===== src/rtl/spi_reg_pkg.sv =====
// Shared types and constants for the SPI register controller.
// Imported by the controller and its register file.
package spi_reg_pkg;

    typedef enum logic [1:0] {
        ST_IDLE  = 2'd0,
        ST_WRITE = 2'd1,
        ST_READ  = 2'd2
    } state_e;

    localparam int CMD_RNW = 7;
    localparam int CMD_AI  = 6;

endpackage


===== src/rtl/spi_reg_file.sv =====
// NREG x 8 register file: one write port, one combinational read port.
// Address 0 has no storage; it reads status_i and shows 0 on regs_o.
module spi_reg_file
    import spi_reg_pkg::*;
#(
    parameter int          ADDR_W    = 4,
    parameter logic [7:0]  RESET_VAL = 8'h00,
    localparam int         NREG      = 2 ** ADDR_W
) (
    input  logic                clk_i,
    input  logic                rst_i,
    input  logic                we_i,
    input  logic [ADDR_W-1:0]   waddr_i,
    input  logic [7:0]          wdata_i,
    input  logic [ADDR_W-1:0]   raddr_i,
    input  logic [7:0]          status_i,
    output logic [7:0]          rdata_o,
    output logic [8*NREG-1:0]   regs_o
);

    logic [7:0] mem_q [1:NREG-1];

    always_ff @(posedge clk_i) begin
        if (rst_i) begin
            for (int k = 1; k < NREG; k++) begin
                mem_q[k] <= RESET_VAL;
            end
        end else if (we_i && (waddr_i != '0)) begin
            mem_q[waddr_i] <= wdata_i;
        end
    end

    always_comb begin
        rdata_o = status_i;
        if (raddr_i != '0) begin
            rdata_o = mem_q[raddr_i];
        end
    end

    always_comb begin
        regs_o = '0;
        for (int k = 1; k < NREG; k++) begin
            regs_o[k*8 +: 8] = mem_q[k];
        end
    end

endmodule


===== src/rtl/spi_reg_ctrl.sv =====
// Byte-level SPI command controller: decodes CMD/data frames from
// SPI_slave into register writes or transmit-data preloads.
module spi_reg_ctrl
    import spi_reg_pkg::*;
#(
    parameter int          ADDR_W    = 4,
    parameter logic [7:0]  RESET_VAL = 8'h00,
    localparam int         NREG      = 2 ** ADDR_W
) (
    input  logic                clk_i,
    input  logic                rst_i,
    input  logic                ena_i,
    input  logic                cs_i,
    input  logic                done_i,
    input  logic [7:0]          rx_data_i,
    output logic                tx_ena_o,
    output logic [7:0]          tx_data_o,
    input  logic [7:0]          status_i,
    output logic [8*NREG-1:0]   regs_o,
    output logic                wr_strobe_o,
    output logic [ADDR_W-1:0]   wr_addr_o,
    output logic                err_o
);

    state_e              state_q, state_d;
    logic [ADDR_W-1:0]   addr_q, addr_d;
    logic                ai_q, ai_d;
    logic                tx_ena_q, tx_ena_d;
    logic [7:0]          tx_data_q, tx_data_d;
    logic                wr_strobe_q, wr_strobe_d;
    logic [ADDR_W-1:0]   wr_addr_q, wr_addr_d;
    logic                err_q, err_d;
    logic                wait_cs_q, wait_cs_d;

    logic                we;
    logic [ADDR_W-1:0]   raddr;
    logic [7:0]          rdata;
    logic                byte_ok;
    logic [5:0]          cmd_hi;
    logic [ADDR_W-1:0]   cmd_addr;

    spi_reg_file #(
        .ADDR_W    (ADDR_W),
        .RESET_VAL (RESET_VAL)
    ) u_file (
        .clk_i    (clk_i),
        .rst_i    (rst_i),
        .we_i     (we),
        .waddr_i  (addr_q),
        .wdata_i  (rx_data_i),
        .raddr_i  (raddr),
        .status_i (status_i),
        .rdata_o  (rdata),
        .regs_o   (regs_o)
    );

    assign byte_ok  = ena_i & done_i & cs_i;
    assign cmd_hi   = rx_data_i[5:0] >> ADDR_W;
    assign cmd_addr = rx_data_i[ADDR_W-1:0];

    always_ff @(posedge clk_i) begin
        if (rst_i) begin
            state_q     <= ST_IDLE;
            addr_q      <= '0;
            ai_q        <= 1'b0;
            tx_ena_q    <= 1'b0;
            tx_data_q   <= 8'h00;
            wr_strobe_q <= 1'b0;
            wr_addr_q   <= '0;
            err_q       <= 1'b0;
            wait_cs_q   <= 1'b1;
        end else begin
            state_q     <= state_d;
            addr_q      <= addr_d;
            ai_q        <= ai_d;
            tx_ena_q    <= tx_ena_d;
            tx_data_q   <= tx_data_d;
            wr_strobe_q <= wr_strobe_d;
            wr_addr_q   <= wr_addr_d;
            err_q       <= err_d;
            wait_cs_q   <= wait_cs_d;
        end
    end

    always_comb begin
        state_d   = state_q;
        addr_d    = addr_q;
        ai_d      = ai_q;
        tx_ena_d  = 1'b0;
        tx_data_d = 8'h00;
        err_d     = err_q;
        // a frame cut by reset must not be mistaken for a fresh CMD
        wait_cs_d = wait_cs_q & cs_i;
        we        = 1'b0;
        raddr     = addr_q;

        if (!cs_i) begin
            state_d = ST_IDLE;
        end else begin
            unique case (state_q)
                ST_IDLE: begin
                    raddr = cmd_addr;
                    if (byte_ok && !wait_cs_q) begin
                        addr_d = cmd_addr;
                        ai_d   = rx_data_i[CMD_AI];
                        if (cmd_hi != '0) begin
                            err_d = 1'b1;
                        end
                        if (rx_data_i[CMD_RNW]) begin
                            state_d   = ST_READ;
                            tx_ena_d  = 1'b1;
                            tx_data_d = rdata;
                        end else begin
                            state_d = ST_WRITE;
                        end
                    end
                end
                ST_WRITE: begin
                    if (byte_ok) begin
                        if (addr_q == '0) begin
                            err_d = 1'b1;
                        end else begin
                            we = 1'b1;
                        end
                        if (ai_q) begin
                            addr_d = addr_q + ADDR_W'(1);
                        end
                    end
                end
                ST_READ: begin
                    tx_ena_d  = 1'b1;
                    tx_data_d = tx_data_q;
                    raddr     = ai_q ? addr_q + ADDR_W'(1) : addr_q;
                    if (byte_ok) begin
                        addr_d    = raddr;
                        tx_data_d = rdata;
                    end
                end
                default: begin
                    state_d = ST_IDLE;
                end
            endcase
        end

        wr_strobe_d = we;
        wr_addr_d   = we ? addr_q : wr_addr_q;
    end

    assign tx_ena_o    = tx_ena_q;
    assign tx_data_o   = tx_data_q;
    assign wr_strobe_o = wr_strobe_q;
    assign wr_addr_o   = wr_addr_q;
    assign err_o       = err_q;

endmodule


===== config.mk =====
export PLATFORM = ihp-sg13g2
export DESIGN_NAME = spi_reg_ctrl
export DESIGN_NICKNAME = d
export VERILOG_FILES = /design/src/rtl/spi_reg_pkg.sv /design/src/rtl/spi_reg_file.sv /design/src/rtl/spi_reg_ctrl.sv
export SDC_FILE = /design/constraint.sdc
export NUM_CORES = 1
export LEC_CHECK = 0
export ABC_AREA = 1
export BUFFER_PORTS_ARGS = -buffer_cell sg13g2_buf_1
export CAP_MARGIN = 40
export CORE_ASPECT_RATIO = 0.9
export CORE_MARGIN = 20
export CORE_UTILIZATION = 50
export DETAILED_ROUTE_END_ITERATION = 7
export PLACE_DENSITY = 0.75
export SYNTH_ARGS = -nofsm -noshare
export SYNTH_HDL_FRONTEND = slang
export SYNTH_SLANG_ARGS = --single-unit

===== constraint.sdc =====
create_clock -name clk_i -period 4.3 [get_ports clk_i]
set_input_delay 0.43 -clock clk_i [delete_from_list [all_inputs] [get_ports clk_i]]
set_output_delay 0.43 -clock clk_i [all_outputs]
set_load 0.01 [all_outputs]

===== ihp-sg13g2_excerpts/config.mk =====
# Some lines of ihp-sg13g2/config.mk
# The design's config.mk overrides what is set with ?=.
export DONT_USE_CELLS += \
sg13g2_lgcp_1 \
sg13g2_sighold \
sg13g2_slgcp_1 \
sg13g2_dfrbp_2
export MIN_ROUTING_LAYER    ?= Metal2
export MAX_ROUTING_LAYER    ?= Metal5

===== ihp-sg13g2_excerpts/tech.lef =====
# Some lines of ihp-sg13g2/lef/sg13g2_tech.lef
LAYER Metal1
  TYPE ROUTING ;
  DIRECTION HORIZONTAL ;
  PITCH 0.42 ;
  WIDTH 0.16 ;
END Metal1
LAYER Metal2
  TYPE ROUTING ;
  DIRECTION VERTICAL ;
  PITCH 0.48 ;
  WIDTH 0.20 ;
END Metal2
LAYER Metal3
  TYPE ROUTING ;
  DIRECTION HORIZONTAL ;
  PITCH 0.42 ;
  WIDTH 0.20 ;
END Metal3
LAYER Metal4
  TYPE ROUTING ;
  DIRECTION VERTICAL ;
  PITCH 0.48 ;
  WIDTH 0.20 ;
END Metal4
LAYER Metal5
  TYPE ROUTING ;
  DIRECTION HORIZONTAL ;
  PITCH 0.42 ;
  WIDTH 0.20 ;
END Metal5
# Some lines of ihp-sg13g2/lef/sg13g2_stdcell.lef
SITE CoreSite
  CLASS CORE ;
  SIZE 0.48 BY 3.78 ;
END CoreSite

===== ihp-sg13g2_excerpts/setRC.tcl =====
# Some lines of ihp-sg13g2/setRC.tcl
# kohm/um and pF/um, for estimates until the routed wires are extracted.
set_layer_rc -layer Metal2 -resistance 2.53519E-03 -capacitance 1.69121E-04
set_layer_rc -layer Metal3 -resistance 1.54329E-03 -capacitance 1.82832E-04
set_layer_rc -layer Metal4 -resistance 6.31424E-04 -capacitance 1.66454E-04
set_layer_rc -layer Metal5 -resistance 6.84051E-04 -capacitance 8.57431E-05
set_wire_rc -signal -resistance 2.07259E-03 -capacitance 1.73072E-04
set_wire_rc -clock -resistance 2.48603E-03 -capacitance 1.44812E-04

===== ihp-sg13g2_excerpts/cells.lib =====
/* Excerpt of the cell library that the flow read, with its values unchanged. It holds, for a
   selection of cell families, the type with the most total area after synthesis (run 1). It also
   covers part of the worst setup path after layout (run 1). Some of that path's arcs have their
   delay table, with only the index points near the path's slews and loads. Further tables are
   examples, with their first few index points only. Other cells, attributes and tables are omitted.
   */
/* ihp-sg13g2/lib/sg13g2_stdcell_typ_1p20V_25C.lib */
library (sg13g2_stdcell_typ_1p20V_25C) {
  delay_model : table_lookup;
  capacitive_load_unit (1,pf);
  leakage_power_unit : "1pW";
  time_unit : "1ns";
  voltage_unit : "1V";
  nom_temperature : 25;
  nom_voltage : 1.2;
  operating_conditions (sg13g2_stdcell_typ_1p20V_25C) {
    process : 1;
    temperature : 25;
    voltage : 1.2;
  }
  power_lut_template (POWER_7x7ds1) {
    variable_1 : input_transition_time;
    variable_2 : total_output_net_capacitance;
  }
  lu_table_template (TIMING_DELAY_7x7ds1) {
    variable_1 : input_net_transition;
    variable_2 : total_output_net_capacitance;
  }
  power_lut_template (passive_POWER_7x1ds1) {
    variable_1 : input_transition_time;
  }
  cell (sg13g2_dfrbpq_1) {
    area : 48.9888;
    cell_leakage_power : 510.516;
    pin (Q) {
      direction : "output";
      function : "IQ";
      timing () {
        related_pin : "CLK";
        timing_sense : non_unate;
        timing_type : rising_edge;
        cell_rise (TIMING_DELAY_7x7ds1) {
          index_1 ("0.0186, 0.0966, 0.174");
          index_2 ("0.039, 0.0648");
          values ( \
            "0.264872, 0.336742", \
            "0.303134, 0.374646", \
            "0.328671, 0.400172" \
          );
        }
      }
    }
    pin (CLK) {
      direction : "input";
      capacitance : 0.00276968;
      internal_power () {
        rise_power (passive_POWER_7x1ds1) {
          index_1 ("0.0186, 0.0966, 0.174");
          values ( \
            "0.0110468, 0.0106605, 0.0106869" \
          );
        }
      }
    }
    pin (D) {
      direction : "input";
      capacitance : 0.00141962;
    }
    pin (RESET_B) {
      direction : "input";
      capacitance : 0.00508666;
    }
    ff (IQ,IQN) {
      clear : "RESET_B'";
      clocked_on : "CLK";
      next_state : "D";
    }
  }
  cell (sg13g2_nand2_1) {
    area : 7.2576;
    cell_leakage_power : 81.2456;
    pin (Y) {
      direction : "output";
      function : "!(A*B)";
      timing () {
        related_pin : "A";
        timing_sense : negative_unate;
        timing_type : combinational;
        cell_fall (TIMING_DELAY_7x7ds1) {
          index_1 ("0.0966, 0.174");
          index_2 ("0.001, 0.0234");
          values ( \
            "0.0529312, 0.165599", \
            "0.0657727, 0.201198" \
          );
        }
      }
      timing () {
        related_pin : "B";
        timing_sense : negative_unate;
        timing_type : combinational;
        cell_rise (TIMING_DELAY_7x7ds1) {
          index_1 ("0.0966, 0.174, 0.3294");
          index_2 ("0.001, 0.0234");
          values ( \
            "0.0522366, 0.133473", \
            "0.0659379, 0.1681", \
            "0.0840519, 0.222351" \
          );
        }
      }
      internal_power () {
        related_pin : "B";
        rise_power (POWER_7x7ds1) {
          index_1 ("0.0186, 0.0966, 0.174");
          index_2 ("0.001, 0.0234");
          values ( \
            "0.00191815, 0.00206323", \
            "0.00176814, 0.00192937", \
            "0.00188254, 0.00186873" \
          );
        }
      }
    }
    pin (A) {
      direction : "input";
      capacitance : 0.00288593;
    }
    pin (B) {
      direction : "input";
      capacitance : 0.00297812;
    }
  }
  cell (sg13g2_nor2_1) {
    area : 7.2576;
    pin (Y) {
      direction : "output";
      function : "!(A+B)";
      timing () {
        related_pin : "B";
        timing_sense : negative_unate;
        timing_type : combinational;
        cell_rise (TIMING_DELAY_7x7ds1) {
          index_1 ("0.0186, 0.0966, 0.174");
          index_2 ("0.039, 0.0648, 0.108");
          values ( \
            "0.257977, 0.406183, 0.654438", \
            "0.293381, 0.442158, 0.690831", \
            "0.327929, 0.476635, 0.725244" \
          );
        }
      }
    }
    pin (A) {
      direction : "input";
      capacitance : 0.00304068;
    }
    pin (B) {
      direction : "input";
      capacitance : 0.00291906;
    }
  }
  cell (sg13g2_nor2b_1) {
    area : 9.072;
    cell_leakage_power : 130.258;
    pin (Y) {
      direction : "output";
      function : "!(A+!B_N)";
    }
    pin (A) {
      direction : "input";
      capacitance : 0.00292348;
    }
    pin (B_N) {
      direction : "input";
      capacitance : 0.00226593;
    }
  }
  cell (sg13g2_o21ai_1) {
    area : 9.072;
    cell_leakage_power : 126.64;
    pin (Y) {
      direction : "output";
      function : "!((A1+A2)*B1)";
      timing () {
        related_pin : "A2";
        timing_sense : negative_unate;
        timing_type : combinational;
        cell_rise (TIMING_DELAY_7x7ds1) {
          index_1 ("0.0966, 0.174, 0.3294, 0.6408");
          index_2 ("0.001, 0.0234");
          values ( \
            "0.0878974, 0.251992", \
            "0.108542, 0.286795", \
            "0.138326, 0.351492", \
            "0.182284, 0.454787" \
          );
        }
      }
    }
    pin (A1) {
      direction : "input";
      capacitance : 0.00337155;
    }
    pin (A2) {
      direction : "input";
      capacitance : 0.0033406;
    }
    pin (B1) {
      direction : "input";
      capacitance : 0.00320963;
    }
  }
}

# ---- Word level (Yosys, flattened, before mapping)
# Memory sizes are Yosys's and may differ from the RTL's.
# Index checks and enable logic that the tools add are counted.
dict set report totals {
  n_memories 1
  regBits 23
  word_cells 75
  ram_bits 120
}
dict set report op_classes {
  reduce_logical 17
  addsub 1
  mux 34
  eq_ne 8
  bitwise_logic 5
}
# memory words word_bits rd rd_clocked_by_memory_dff write_ports line
set mem_list {}
lappend mem_list {u_file.mem_q 15 8 16 0 15 spi_reg_file.sv:21} ;# logic [7:0] mem_q [1:NREG-1];
# op count
set op_table {}
lappend op_table {{8-bit two-way mux} 5}
lappend op_table {{4-bit two-way mux} 5}
lappend op_table {{1-bit two-way mux} 16}
lappend op_table {{4-bit one-hot mux with 2 select lines} 2}
lappend op_table {{8-bit one-hot mux with 2 select lines} 1}
lappend op_table {{2-bit inequality test (second input constant)} 5}
lappend op_table {{4-bit nonzero test} 2}
lappend op_table {{8-bit OR reduction} 1}
lappend op_table {{6-bit AND reduction} 1}
lappend op_table {{6-bit nonzero test} 1}
lappend op_table {{4-bit by 1-bit adder with 4-bit output (second input constant)} 1}
lappend op_table {{4-bit zero test} 1}
lappend op_table {{2-bit two-way mux} 2}
lappend op_table {{1-bit one-hot mux with 2 select lines} 2}
lappend op_table {{2-bit one-hot mux with 2 select lines} 1}
lappend op_table {{4-bit AND reduction} 1}
lappend op_table {{2-bit nonzero test} 2}
lappend op_table {{2-bit OR reduction} 2}
lappend op_table {{1-bit AND} 3}
lappend op_table {{3-bit AND reduction} 1}
lappend op_table {{2-bit by 1-bit == test with 1-bit output (second input constant)} 1}
lappend op_table {{2-bit == test (second input constant)} 1}
lappend op_table {{1-bit logical AND} 2}
lappend op_table {{2-bit zero test} 1}
lappend op_table {{other kinds (4)} 5}

# ---- Longest topological paths before layout
# Gate-level depths: netlist (run 1).
dict set report depth {
  depth_word 11
  mapped_depth 20
  depth_no_buf 17
}

# ---- Hierarchy
# From an unflattened synthesis (run 1), not the netlist that was laid out.
dict set report unflattened {
  cells_unflattened 977
  hier_area_um2 13773.1
}
# module cells_per_inst seq_area_each_um2 instances area_per_inst_um2
set by_module_without_submodules {}
lappend by_module_without_submodules {spi_reg_file 802 5878.7 1 11425.2}
lappend by_module_without_submodules {spi_reg_ctrl 175 1126.7 1 2347.8}

# ---- Worst setup path before layout (run 1)
# Ideal clock, no wire load.
dict set report synth_timing {
  kind {input -> register}
  startpoint {input port cs_i}
  endpoint {register tx_data_q[1] (netlist: tx_data_o[1])}
  n_path_buf 2
  required_ns 4.174
  arrival_ns 1.518
  cell_stages 15
  slack_ns 2.656
  cell_sequence {buf_8 inv_2 nor2_1 nor2b_1 a21oi_1 buf_4 inv_2 nor2_2 inv_2 nor3_2 nand2_1 nor2b_1 nand2_1 nand2_1 a21oi_1}
}
dict set report synth_between {
  elab_chain_cells 6
}
# element line
set synth_rtl {}
lappend synth_rtl {{start, declared} spi_reg_ctrl.sv:13} ;# input logic cs_i,
lappend synth_rtl {{4-bit two-way mux} spi_reg_ctrl.sv:97} ;# if (!cs_i) begin
lappend synth_rtl {{memory 15 x 8 bit / 4-bit nonzero test (equally long branches)} --}
lappend synth_rtl {{8-bit two-way mux} spi_reg_file.sv:35} ;# if (raddr_i != '0) begin
lappend synth_rtl {{8-bit two-way mux} spi_reg_ctrl.sv:109} ;# if (rx_data_i[CMD_RNW]) begin
lappend synth_rtl {{8-bit two-way mux} spi_reg_ctrl.sv:103} ;# if (byte_ok && !wait_cs_q) begin
lappend synth_rtl {{8-bit one-hot mux with 2 select lines} spi_reg_ctrl.sv:100} ;# unique case (state_q)
lappend synth_rtl {{end signal, assigned} spi_reg_ctrl.sv:77} ;# tx_data_q <= tx_data_d;
lappend synth_rtl {{end, declared} spi_reg_ctrl.sv:29} ;# logic [7:0] tx_data_q, tx_data_d;
# Parallel ways exist; a longest one is shown, timed or not. The select of a mux whose other input is x is not followed.
# A chain may end at the register's enable or synchronous reset.

# ---- Use of the excerpt's cells after synthesis (run 1)
# lib_cell count total_area_um2
set synth_cell_usage {}
lappend synth_cell_usage {dfrbpq_1 143 7005.4}
lappend synth_cell_usage {nand2_1 213 1545.9}
lappend synth_cell_usage {o21ai_1 134 1215.6}
lappend synth_cell_usage {nor2b_1 50 453.6}
lappend synth_cell_usage {nor2_1 55 399.2}
lappend synth_cell_usage {{other types (24)} 314 2832.3}
lappend synth_cell_usage {{all cells} 909 13452.0}

# ---- Worst setup path after layout (run 1), arc by arc
# Extracted parasitics: loads include the wires, and delays are computed at the effective capacitance, not at the whole load.
dict set report layout_launch {
  kind {register -> register}
  launch_clock_arrival_ns 0.3815
}
# lib_cell pins edge_in_out input_wire_delay_ns input_slew_ns load_cap_pF arc_delay_ns out_arrival_ns
set layout_arcs {}
lappend layout_arcs {dfrbpq_1 {CLK -> Q} {rise -> rise} 0.0000 0.0251 0.0405 0.2715 0.6530}
lappend layout_arcs {nor2_1 {B -> Y} {rise -> fall} 0.0010 0.1693 0.0358 0.1862 0.8401}
lappend layout_arcs {nand2_1 {B -> Y} {fall -> rise} 0.0002 0.1415 0.0094 0.0954 0.9357}
lappend layout_arcs {nand3_1 {B -> Y} {rise -> fall} 0.0001 0.0709 0.0093 0.1229 1.0588}
lappend layout_arcs {nor2_2 {B -> Y} {fall -> rise} 0.0001 0.1051 0.0293 0.1541 1.2130}
lappend layout_arcs {nand2_1 {A -> Y} {rise -> fall} 0.0001 0.1429 0.0079 0.0994 1.3125}
lappend layout_arcs {nor2_1 {B -> Y} {fall -> rise} 0.0000 0.0747 0.0940 0.5990 1.9114}
lappend layout_arcs {nand2_2 {A -> Y} {rise -> fall} 0.0018 0.7724 0.0431 0.3504 2.2637}
lappend layout_arcs {o21ai_1 {A2 -> Y} {fall -> rise} 0.0004 0.3004 0.0055 0.1746 2.4387}
dict set report layout_path_end {
  arrival_ns 2.4387
  required_ns 4.5139
  slack_ns 2.0751
}

==> results of run 1 <==
==> synth_stat cells, types with 3 or more instances <==
| library cell | number | area, sq um |
|---|---|---|
| nor2_1 | 55 | 399.2 |
| o21ai_1 | 134 | 1216 |
| buf_2 | 7 | 63.50 |
| buf_4 | 4 | 58.06 |
| xnor2_1 | 3 | 43.55 |
| buf_1 | 37 | 268.5 |
| nor2_2 | 4 | 43.55 |
| nand3_1 | 77 | 698.5 |
| inv_1 | 50 | 272.2 |
| nand2b_1 | 48 | 435.5 |
| nand2_1 | 213 | 1546 |
| nand4_1 | 16 | 174.2 |
| inv_2 | 4 | 29.03 |
| buf_8 | 5 | 117.9 |
| a21oi_1 | 29 | 263.1 |
| a21oi_2 | 5 | 72.58 |
| nand3b_1 | 9 | 114.3 |
| dfrbpq_1 | 143 | 7005 |
| nand2_2 | 7 | 76.20 |
| nor2b_1 | 50 | 453.6 |
==> per-stage QoR <==
stage | worst slack [ns] | area, sq um | util (%)
5_1_grt | 1.898 | 17120 | 65.71
2_1_floorplan | 2.656 | 14530 | -
3_3_place_gp | 1.858 | 15530 | 59.62
6_report | 2.075 | 17120 | 65.71
3_5_place_dp | 1.818 | 15530 | 59.62
4_1_cts | 2.140 | 17120 | 65.71
==> power by group through the flow <==
stage	registers (mW)	clock network (mW)	logic (mW)
6_report	1.81	1.60	0.158
5_1_grt	1.81	1.68	0.173
4_1_cts	1.81	1.61	0.151
3_5_place_dp	1.82	0	0.150
3_3_place_gp	1.82	0	0.149
2_1_floorplan	1.82	0	0.108
==> flip-flops by register name, indices dropped and copies added (netlist names) <==
register and flops:
state_q 2, wait_cs_q 1, addr_q 4, ai_q 1, tx_data_o 8, wr_strobe_o 1
u_file.mem_q 120, err_o 1, tx_ena_o 1, wr_addr_o 4
==> worst min-delay path by stage <==
| stage | to | cells past startpoint |
|---|---|---|
| 2_1_floorplan | wr_addr_o[3] | 2 |
| 3_3_place_gp | err_o | 2 |
| 3_5_place_dp | u_file.mem_q[13][0] | 2 |
| 4_1_cts | u_file.mem_q[13][6] | 3 |
| 5_1_grt | u_file.mem_q[13][6] | 3 |
| 6_report | u_file.mem_q[13][6] | 3 |
==> cells by family (layout without fill, tap and decap cells) <==
logic type / after synthesis / in the layout / share of synthesized area [%]
flops: 143 / 143 / 52.08
simple gates: 482 / 482 / 29.55
other cells: 2 / 151 / 0.1079
buf+inv: 108 / 327 / 6.097
compound gates: 170 / 170 / 11.73
xor+xnor: 4 / 4 / 0.4316
==> area by class of cell <==
class,instances,area (sq um)
Tie cell,151,1096
Timing Repair Buffer,208,1510
Sequential cell,143,7005
Fill cell,1361,8934
Clock buffer,49,1504
Inverter,55,312.1
Multi-Input combinational cell,656,5612
Clock inverter,15,81.65
==> worst reg2reg max path: stages (launching register included) <==
cell and delay (ns):
dfrbpq_1 0.27, nor2_1 0.19, nand2_1 0.10, nand3_1 0.12, nor2_2 0.15, nand2_1 0.10, nor2_1 0.60, nand2_2 0.35
o21ai_1 0.17
==> per-layer routing <==
layer	vias up	share of wire, %	track usage [%]	wire [um]
Metal4	10	4.1	0.1902	1521
Metal3	267	45	19.12	16570
Metal2	3341	50	28.42	18460
Metal5	-	0.35	0	127
Metal1	3660	-	-	-
==> flow_summary_export.csv, run 1 <==
group,metric,value,unit
setup_path,r2r-end,"u_file.mem_q[1][5]",
outcome,violations,"fanout limit",
clocking,cts_max_path_buffers,3,
synth,ys_seq_area_share,52.08,%
setup_path,cp_slowest_stage_delay,0.60,ns
timing,fin_hold_ws,0.2608,ns
route,drcViolationCount,0,
final_layout,final_nets,1285,
grt,grt_max_degree,17,
setup_path,crit_end,"u_file.mem_q[1][5]",
timing,hold_viol,0,
setup_path,required,4.51,ns
final_layout,diodes,0,
final_layout,fin_cells,1277,
setup_path,cp-startpoint,"addr_q[2]",
route,drt_iter0_drc,591,
grt,grt_pass1_vias,7151,
timing,rsz0062_at_grt,"false",
timing,fin_tns_setup,0,ns
grt,grt_pass1_wl,54010,um
timing,max_freq,0.4495,GHz
clocking,post_cts_resized,0,
timing,timing.final.crit_share,51.74,%
place,dp_cells,1213,
setup_path,worstPathCellList,"nor2_1 -> nand2_1 -> nand3_1 -> nor2_2 -> nand2_1 -> nor2_1 -> nand2_2 -> o21ai_1",
setup_path,crit_cells,8,
synth,syn_inst,909,
clocking,cts_buffers,49,
timing,worst_pin_slew,0.7724,ns
pwr,power_frac_clock,45.0,%
floorplanning,start_util,51.63,%
setup_path,worstReg2RegStart,"addr_q[2]",
pwr,internal_power,2.956,mW
route,drt.antenna.violating_nets,0,
route,vias,7278,
final_layout,drive_gt1_share,5.560,%
pwr,ir_drop,0.007713,V
final_layout,mostFrequentLayoutCell,"nand2_1",
setup_path,endpoint_kind,"flip-flop",
setup_path,reg2regPathDepth,8,
setup_path,crit_buf_inv,0,
setup_path,crit_type,"flip-flop to flip-flop",
final_layout,most-common-layout-cells,"213 x nand2_1, 208 x buf_1, 143 x dfrbpq_1, 143 x tiehi, 134 x o21ai_1",
min_path,hold_start,"rx_data_i[6]",
grt,grt.total_usage,11.69,%
pwr,leakagePower,643.5,nW
timing,min_period,2.225,ns
timing,finClkSkew,0.02413,ns
route,wirelength,36690,um
timing,drv_fanout,1,
pwr,power_density,208.5,nW/um^2
setup_path,cp_max_fo,8,
place,dpl.hpwl,28400,um
setup_path,setup.worst_path.start_class,"flip-flop",
floorplanning,die_w,212.9,um
clocking,cts_hold_buf,0,
clocking,clock-root-buffer,"buf_8",
synth,ys.flop_type,"dfrbpq_1",
setup_path,crit_slowest_cell,"nor2_1",
clocking,path_clk_slew,0.03,ns
outcome,run_status,"finished, violations left",
grt,antenna_found_initial,0,
pwr,p_comb_share,4.4,%
floorplanning,taps,0,
pwr,p_total,3.569,mW
clocking,clk_latency,0.39,ns
place,io_buffers,155,
synth,synth_cell_types,29,
pwr,power.switching,0.6122,mW
clocking,htreeDepth,5,
pwr,power.share.switching,17.15,%
setup_path,cp_top_family,"simple AND/OR/NAND/NOR gates",
setup_path,arrival,2.44,ns
timing,relSlewSlack,69.20,%
synth,ys_ff_latch,143,
route,wire_per_inst,28.73,um
synth,syn_area,13450,sq um
floorplanning,core_area,26050,sq um
route,vias_per_cell,5.699,
timing,slew_violations,0,
floorplanning,dieHeight,195.6,um
floorplanning,row_count,40,
min_path,hp-class,"input port to flip-flop",
timing,setup-violations-final,0,
grt,overflow,0,
synth,postSynthAreaPerCell,14.80,sq um
place,gp_congestion,0.5402,
final_layout,syn2layout_area_growth,27.27,%
route,dr.pass1.iters,5,
setup_path,r2r_slack,2.08,ns
pwr,seq_power_share,50.6,%
run,maxCapViolCount,0,
floorplanning,die_area,41640,sq um
clocking,cts_setup_buffers,0,
clocking,cts_tree,"built",
clocking,clock_sinks,143,
synth,ys.warnings.count,2,
floorplanning,io_pins,164,
No activity file was read; power rests on OpenSTA's default activity.
==> inputs of run 2 (changes only) <==
--- a/config.mk
+++ b/config.mk
@@ -12,7 +12,7 @@
 export CORE_MARGIN = 20
 export CORE_UTILIZATION = 50
 export DETAILED_ROUTE_END_ITERATION = 7
-export PLACE_DENSITY = 0.75
+export PLACE_DENSITY = 0.78
 export SYNTH_ARGS = -nofsm -noshare
 export SYNTH_HDL_FRONTEND = slang
 export SYNTH_SLANG_ARGS = --single-unit
==> constraint.sdc (replaced) <==
create_clock -name clk_i -period 1.9 [get_ports clk_i]
set_input_delay 0.19 -clock clk_i [delete_from_list [all_inputs] [get_ports clk_i]]
set_output_delay 0.19 -clock clk_i [all_outputs]
set_load 0.01 [all_outputs]
==> run 2 against run 1 <==
  * The flow still finishes with violations (fanout limit)
  * Via count is 0.36% higher
  * Critical endpoint is now u_file.mem_q[15][5]
  * Global-route usage is 0.11 points lower
  * Sequential cell count stayed put
  * First-iteration DRC count is 8.5% lower
  * Critical path depth is 3 higher
  * Non-clock buffer count is 22 higher
  * Routed wire length is 0.73% lower
  * Maximum frequency is 27% higher
  * Highest routed layer unchanged
  * Sequential power is 130% higher
  * Final cell count is 1.7% higher
  * Utilization is 0.81 points higher
==> flow_summary_export.csv, run 2 (synthesis gave the netlist of run 1 again) <==
group,metric,value,unit
floorplanning,die_w,212.9,um
setup_path,r2r_slack,0.15,ns
timing,slew_violations,0,
route,wl_metal2,18070,um
route,drt_iter0_drc,541,
route,dr.pass1.iters,5,
route,wire_per_inst,28.04,um
route,wirelength,36420,um
timing,finClkSkew,0.007249,ns
clocking,cts_buffers,49,
floorplanning,row_count,40,
route,drt.antenna.violating_nets,0,
grt,antenna_found_initial,0,
final_layout,diodes,0,
grt,grt_pass1_wl,53550,um
final_layout,largest_reg_flops,120,
run,maxCapViolCount,0,
setup_path,crit_path_frequent_cell,"nor2_1",
clocking,htreeDepth,5,
route,wl_metal4,1719,um
grt,grt_pass1_vias,7164,
floorplanning,start_util,51.63,%
grt,grt.total_usage,11.58,%
final_layout,syn2layout_area_growth,28.85,%
pwr,ir_drop,0.01113,V
clocking,path_clk_slew,0.03,ns
setup_path,cp_max_fo,8,
timing,fin_hold_ws,0.02653,ns
setup_path,setup.worst_path.start_class,"flip-flop",
setup_path,crit_buf_inv,2,
floorplanning,dieHeight,195.6,um
route,vias_per_cell,5.623,
floorplanning,taps,0,
setup_path,endpoint_kind,"flip-flop",
timing,worst_pin_slew,0.3633,ns
timing,min_period,1.753,ns
timing,max_freq,0.5703,GHz
setup_path,cp_slowest_stage_delay,0.31,ns
setup_path,crit_type,"flip-flop to flip-flop",
final_layout,drive_gt1_share,6.851,%
final_layout,most-common-layout-cells,"214 x buf_1, 213 x nand2_1, 143 x tiehi, 142 x dfrbpq_1, 134 x o21ai_1",
final_layout,mostFrequentLayoutCell,"buf_1",
clocking,clock-root-buffer,"buf_8",
place,io_buffers,155,
place,dpl.hpwl,28400,um
setup_path,arrival,1.99,ns
timing,fin_tns_setup,0,ns
setup_path,crit_slowest_cell,"nand2b_1",
timing,hold_viol,0,
final_layout,top_register,"u_file.mem_q",
clocking,cts_tree,"built",
route,wl_metal3,16590,um
route,drcViolationCount,0,
floorplanning,core_area,26050,sq um
grt,overflow,0,
clocking,cts_hold_buf,0,
outcome,violations,"fanout limit",
setup_path,required,2.14,ns
grt,grt_max_degree,17,
final_layout,final_nets,1307,
outcome,run_status,"finished, violations left",
route,vias,7304,
place,gp_congestion,0.5508,
pwr,leakagePower,632.1,nW
floorplanning,io_pins,164,
clocking,clock_sinks,143,
setup_path,worstPathCellList,"buf_1 -> nor2_1 -> nand2_1 -> nand3_1 -> nor2_2 -> nand2b_1 -> nor2_1 -> nor2_1 -> buf_1 -> nand2_1 -> o21ai_1",
setup_path,cp_top_family,"simple AND/OR/NAND/NOR gates",
min_path,hp-class,"input port to flip-flop",
timing,setup-violations-final,0,
pwr,power_density,467.6,nW/um^2
timing,drv_fanout,1,
floorplanning,die_area,41640,sq um
clocking,cts_max_path_buffers,3,
timing,relSlewSlack,85.51,%
timing,timing.final.crit_share,92.28,%
clocking,clk_latency,0.37,ns
## run 2: cell types whose count changed in the layout (fill, tap and decap cells not counted), sizes merged
cell  change
buf      +22
## run 2: layer usage
layer,vias to the layer above,part of all wire [%],GRT usage (%)
Metal1,3702,-,-
Metal4,9,4.7,0.1585
Metal3,286,46,18.81
Metal2,3307,50,28.36
Metal5,-,0.13,0
## run 2: final cells by class
class / count / area, sq um
Multi-Input combinational cell: 656 / 5612
Sequential cell: 143 / 7007
Fill cell: 1352 / 8722
Clock inverter: 15 / 81.65
Timing Repair Buffer: 230 / 1718
Clock buffer: 49 / 1504
Tie cell: 151 / 1096
Inverter: 55 / 313.9
## run 2: report_power, final
part           total, mW  switching (mW)  internal, mW
clock               3.65            1.13          2.52
combinational      0.369           0.267         0.101
sequential          4.09         0.00347          4.08
## run 2: path summary, 6_finish.rpt
check,to,cells past startpoint,start
min,u_file.mem_q[13][6],3,rx_data_i[6]
min reg2reg,wr_addr_o[2],2,wr_addr_o[2]
max,u_file.mem_q[15][5],11,addr_q[1]
max reg2reg,u_file.mem_q[15][5],11,addr_q[1]
## run 2: worst reg2reg max path, delay by kind of cell (launching register included)
family / cells / stage delay [ns]
and+or+nand+nor: 8 / 1.01
buffers and inverters: 2 / 0.32
DFF: 1 / 0.23
AOI/OAI and AO/OA: 1 / 0.05
## run 2: stage by stage
step	instances	total power [mW]	utilization, %	setup WS (ns)	area [sq um]
finish	1299	8.105	66.53	0.1467	17330
CTS	1295	8.084	66.30	0.1041	17270
global placement	1231	4.462	60.21	0.1433	15690
global route	1299	8.293	66.53	-0.003458	17330
detailed placement	1231	4.465	60.21	0.1206	15690
floorplan	1058	4.362	-	0.4604	14530
## run 2: what timing repair did
item / in CTS / in global routing
endpoints found under the hold margin: 0 / 0
setup buffers: 0 / 4
gates resized for setup: 0 / 8
endpoints found under the setup margin: 0 / 9
==> inputs of run 3 (changes only) <==
--- a/config.mk
+++ b/config.mk
@@ -6,7 +6,7 @@
 export NUM_CORES = 1
 export LEC_CHECK = 0
 export ABC_AREA = 1
-export BUFFER_PORTS_ARGS = -buffer_cell sg13g2_buf_1
+export BUFFER_PORTS_ARGS = -buffer_cell sg13g2_buf_2
 export CAP_MARGIN = 40
 export CORE_ASPECT_RATIO = 0.9
 export CORE_MARGIN = 20
==> run 3 against run 2 <==
  * The flow still finishes with violations (fanout limit)
  * Utilization grew 1.3 points
  * Clock skew shrank 0.0015 ns
  * Maximum frequency shrank 0.76%
  * Sequential power is essentially flat
  * Sequential cell count is the same
  * Design area grew 2.0%
  * Worst setup slack lost 0.013 ns
  * Sequential share of layout area shrank 0.77 points
  * Critical path type unchanged
  * Critical endpoint is now tx_data_o[7]
  * Largest cell class unchanged
==> flow_summary_export.csv, run 3 (synthesis gave the netlist of run 1 again) <==
group,metric,value,unit
floorplanning,dieHeight,195.6,um
route,dr.pass1.iters,4,
min_path,hp-class,"input port to flip-flop",
clocking,cts_hold_buf,0,
final_layout,final_util,67.83,%
setup_path,crit_type,"flip-flop to flip-flop",
setup_path,required,2.14,ns
route,drt.antenna.violating_nets,0,
pwr,leakagePower,638.0,nW
floorplanning,start_util,51.63,%
final_layout,multi_input_area,5637,sq um
clocking,path_clk_slew,0.03,ns
final_layout,fin_cells,1298,
grt,grt_pass1_wl,53810,um
final_layout,diodes,0,
floorplanning,die_w,212.9,um
outcome,run_status,"finished, violations left",
floorplanning,core_area,26050,sq um
clocking,clk_latency,0.37,ns
final_layout,regArea,7009,sq um
place,dpl.hpwl,28460,um
clocking,htreeDepth,5,
route,vias_per_cell,5.734,
timing,fin_tns_setup,0,ns
grt,grt_max_degree,17,
clocking,clock_sinks,143,
route,drt_iter0_drc,594,
timing,timing.final.crit_share,92.98,%
final_layout,syn2layout_area_growth,31.39,%
final_layout,mostFrequentLayoutCell,"nand2_1",
floorplanning,taps,0,
floorplanning,io_pins,164,
place,dp_cells,1227,
final_layout,final_nets,1306,
floorplanning,row_count,40,
route,drcViolationCount,0,
timing,finClkSkew,0.005774,ns
final_layout,largest_reg_flops,120,
timing,max_freq,0.5660,GHz
clocking,cts_tree,"built",
clocking,cts_buffers,49,
setup_path,setup.worst_path.start_class,"flip-flop",
clocking,cts_max_path_buffers,3,
grt,grt_pass1_vias,7174,
timing,setup-violations-final,0,
setup_path,cp_max_fo,8,
timing,drv_fanout,1,
final_layout,drive_gt1_share,19.41,%
final_layout,n_fill_cell,1294,
outcome,violations,"fanout limit",
timing,hold_viol,0,
final_layout,most-common-layout-cells,"212 x nand2_1, 168 x buf_2, 143 x tiehi, 141 x dfrbpq_1, 134 x o21ai_1",
pwr,power_density,459.4,nW/um^2
route,vias,7443,
setup_path,worstPathCellList,"nor2_2 -> inv_4 -> nor2_2 -> inv_1 -> nand2_1 -> nand2_2 -> nand2_2 -> buf_8 -> inv_2 -> buf_2 -> nand2b_1 -> nand3_1 -> a21oi_1 -> nand2_1 -> nand2_1 -> nand2_1 -> a21oi_1",
grt,antenna_found_initial,0,
setup_path,endpoint_kind,"flip-flop",
place,gp_congestion,0.5338,
final_layout,top_register,"u_file.mem_q",
place,io_buffers,155,
route,wirelength,37160,um
timing,min_period,1.767,ns
floorplanning,die_area,41640,sq um
setup_path,crit_slowest_cell,"dfrbpq_2",
grt,grt.total_usage,11.60,%
setup_path,crit_path_frequent_cell,"nand2_1",
timing,worst_pin_slew,0.3823,ns
setup_path,crit_buf_inv,5,
timing,relSlewSlack,84.75,%
run,maxCapViolCount,0,
clocking,clock-root-buffer,"buf_8",
timing,slew_violations,0,
route,wire_per_inst,28.63,um
setup_path,cp_top_family,"simple AND/OR/NAND/NOR gates",
pwr,ir_drop,0.05037,V
setup_path,cp_slowest_stage_delay,0.22,ns
setup_path,arrival,2.01,ns
grt,overflow,0,
==> run 3: per-layer routing <==
layer   part of all wire, %  vias up  wire [um]  track usage (%)
Metal1                    -     3706          -                -
Metal2                   50     3375      18450            28.43
Metal3                   44      360      16340            18.65
Metal4                  6.4        2       2362           0.3804
Metal5                0.013        -          5                0
==> run 3: layout make-up <==
type / count / share of cell area, %
sequential: 143 / 39.66
multi-input combinational: 656 / 31.90
timing repair buffer: 229 / 11.50
clock buffer: 49 / 8.510
tie: 151 / 6.201
inverter: 55 / 1.776
clock inverter: 15 / 0.4620
==> run 3: what timing repair did <==
item / in CTS / in global routing
endpoints found under the hold margin: 0 / 0
setup endpoints to repair: 1 / 8
resized for setup: 0 / 15
pin swaps: 1 / 1
setup buffers: 3 / 4
==> run 3: final timing paths <==
kind | startpoint | endpoint | slack, ns | cells after the start
worst min register to register | err_o | err_o | 0.30 | 2
worst max-delay path | state_q[0] | tx_data_o[7] | 0.13 | 17
worst min-delay path | rx_data_i[6] | u_file.mem_q[13][6] | 0.02 | 3
worst max register to register | state_q[0] | tx_data_o[7] | 0.13 | 17
==> run 3: power by group <==
group | total [mW] | internal, mW | switching (mW)
sequential | 4.09 | 4.08 | 0.00374
clock | 3.65 | 2.52 | 1.13
combinational | 0.381 | 0.109 | 0.272
total | 8.12 | 6.71 | 1.41
==> run 3: per-stage QoR <==
stage	setup slack, ns	hold slack, ns	instance area, sq um	power [mW]
after floorplan	0.4604	0.2991	14530	4.362
after global placement	0.06136	0.2848	16000	4.473
after detailed placement	0.01473	0.2890	16000	4.478
after CTS	0.05208	0.006016	17600	8.100
after global routing	-0.05006	0.001197	17670	8.303
final	0.1333	0.01720	17670	8.119
==> run 3: tightest hold or removal path, delay by kind of cell <==
family / cells / cell delay [ns]
buffers and inverters: 2 / 0.11
AOI/OAI and AO/OA: 1 / 0.06
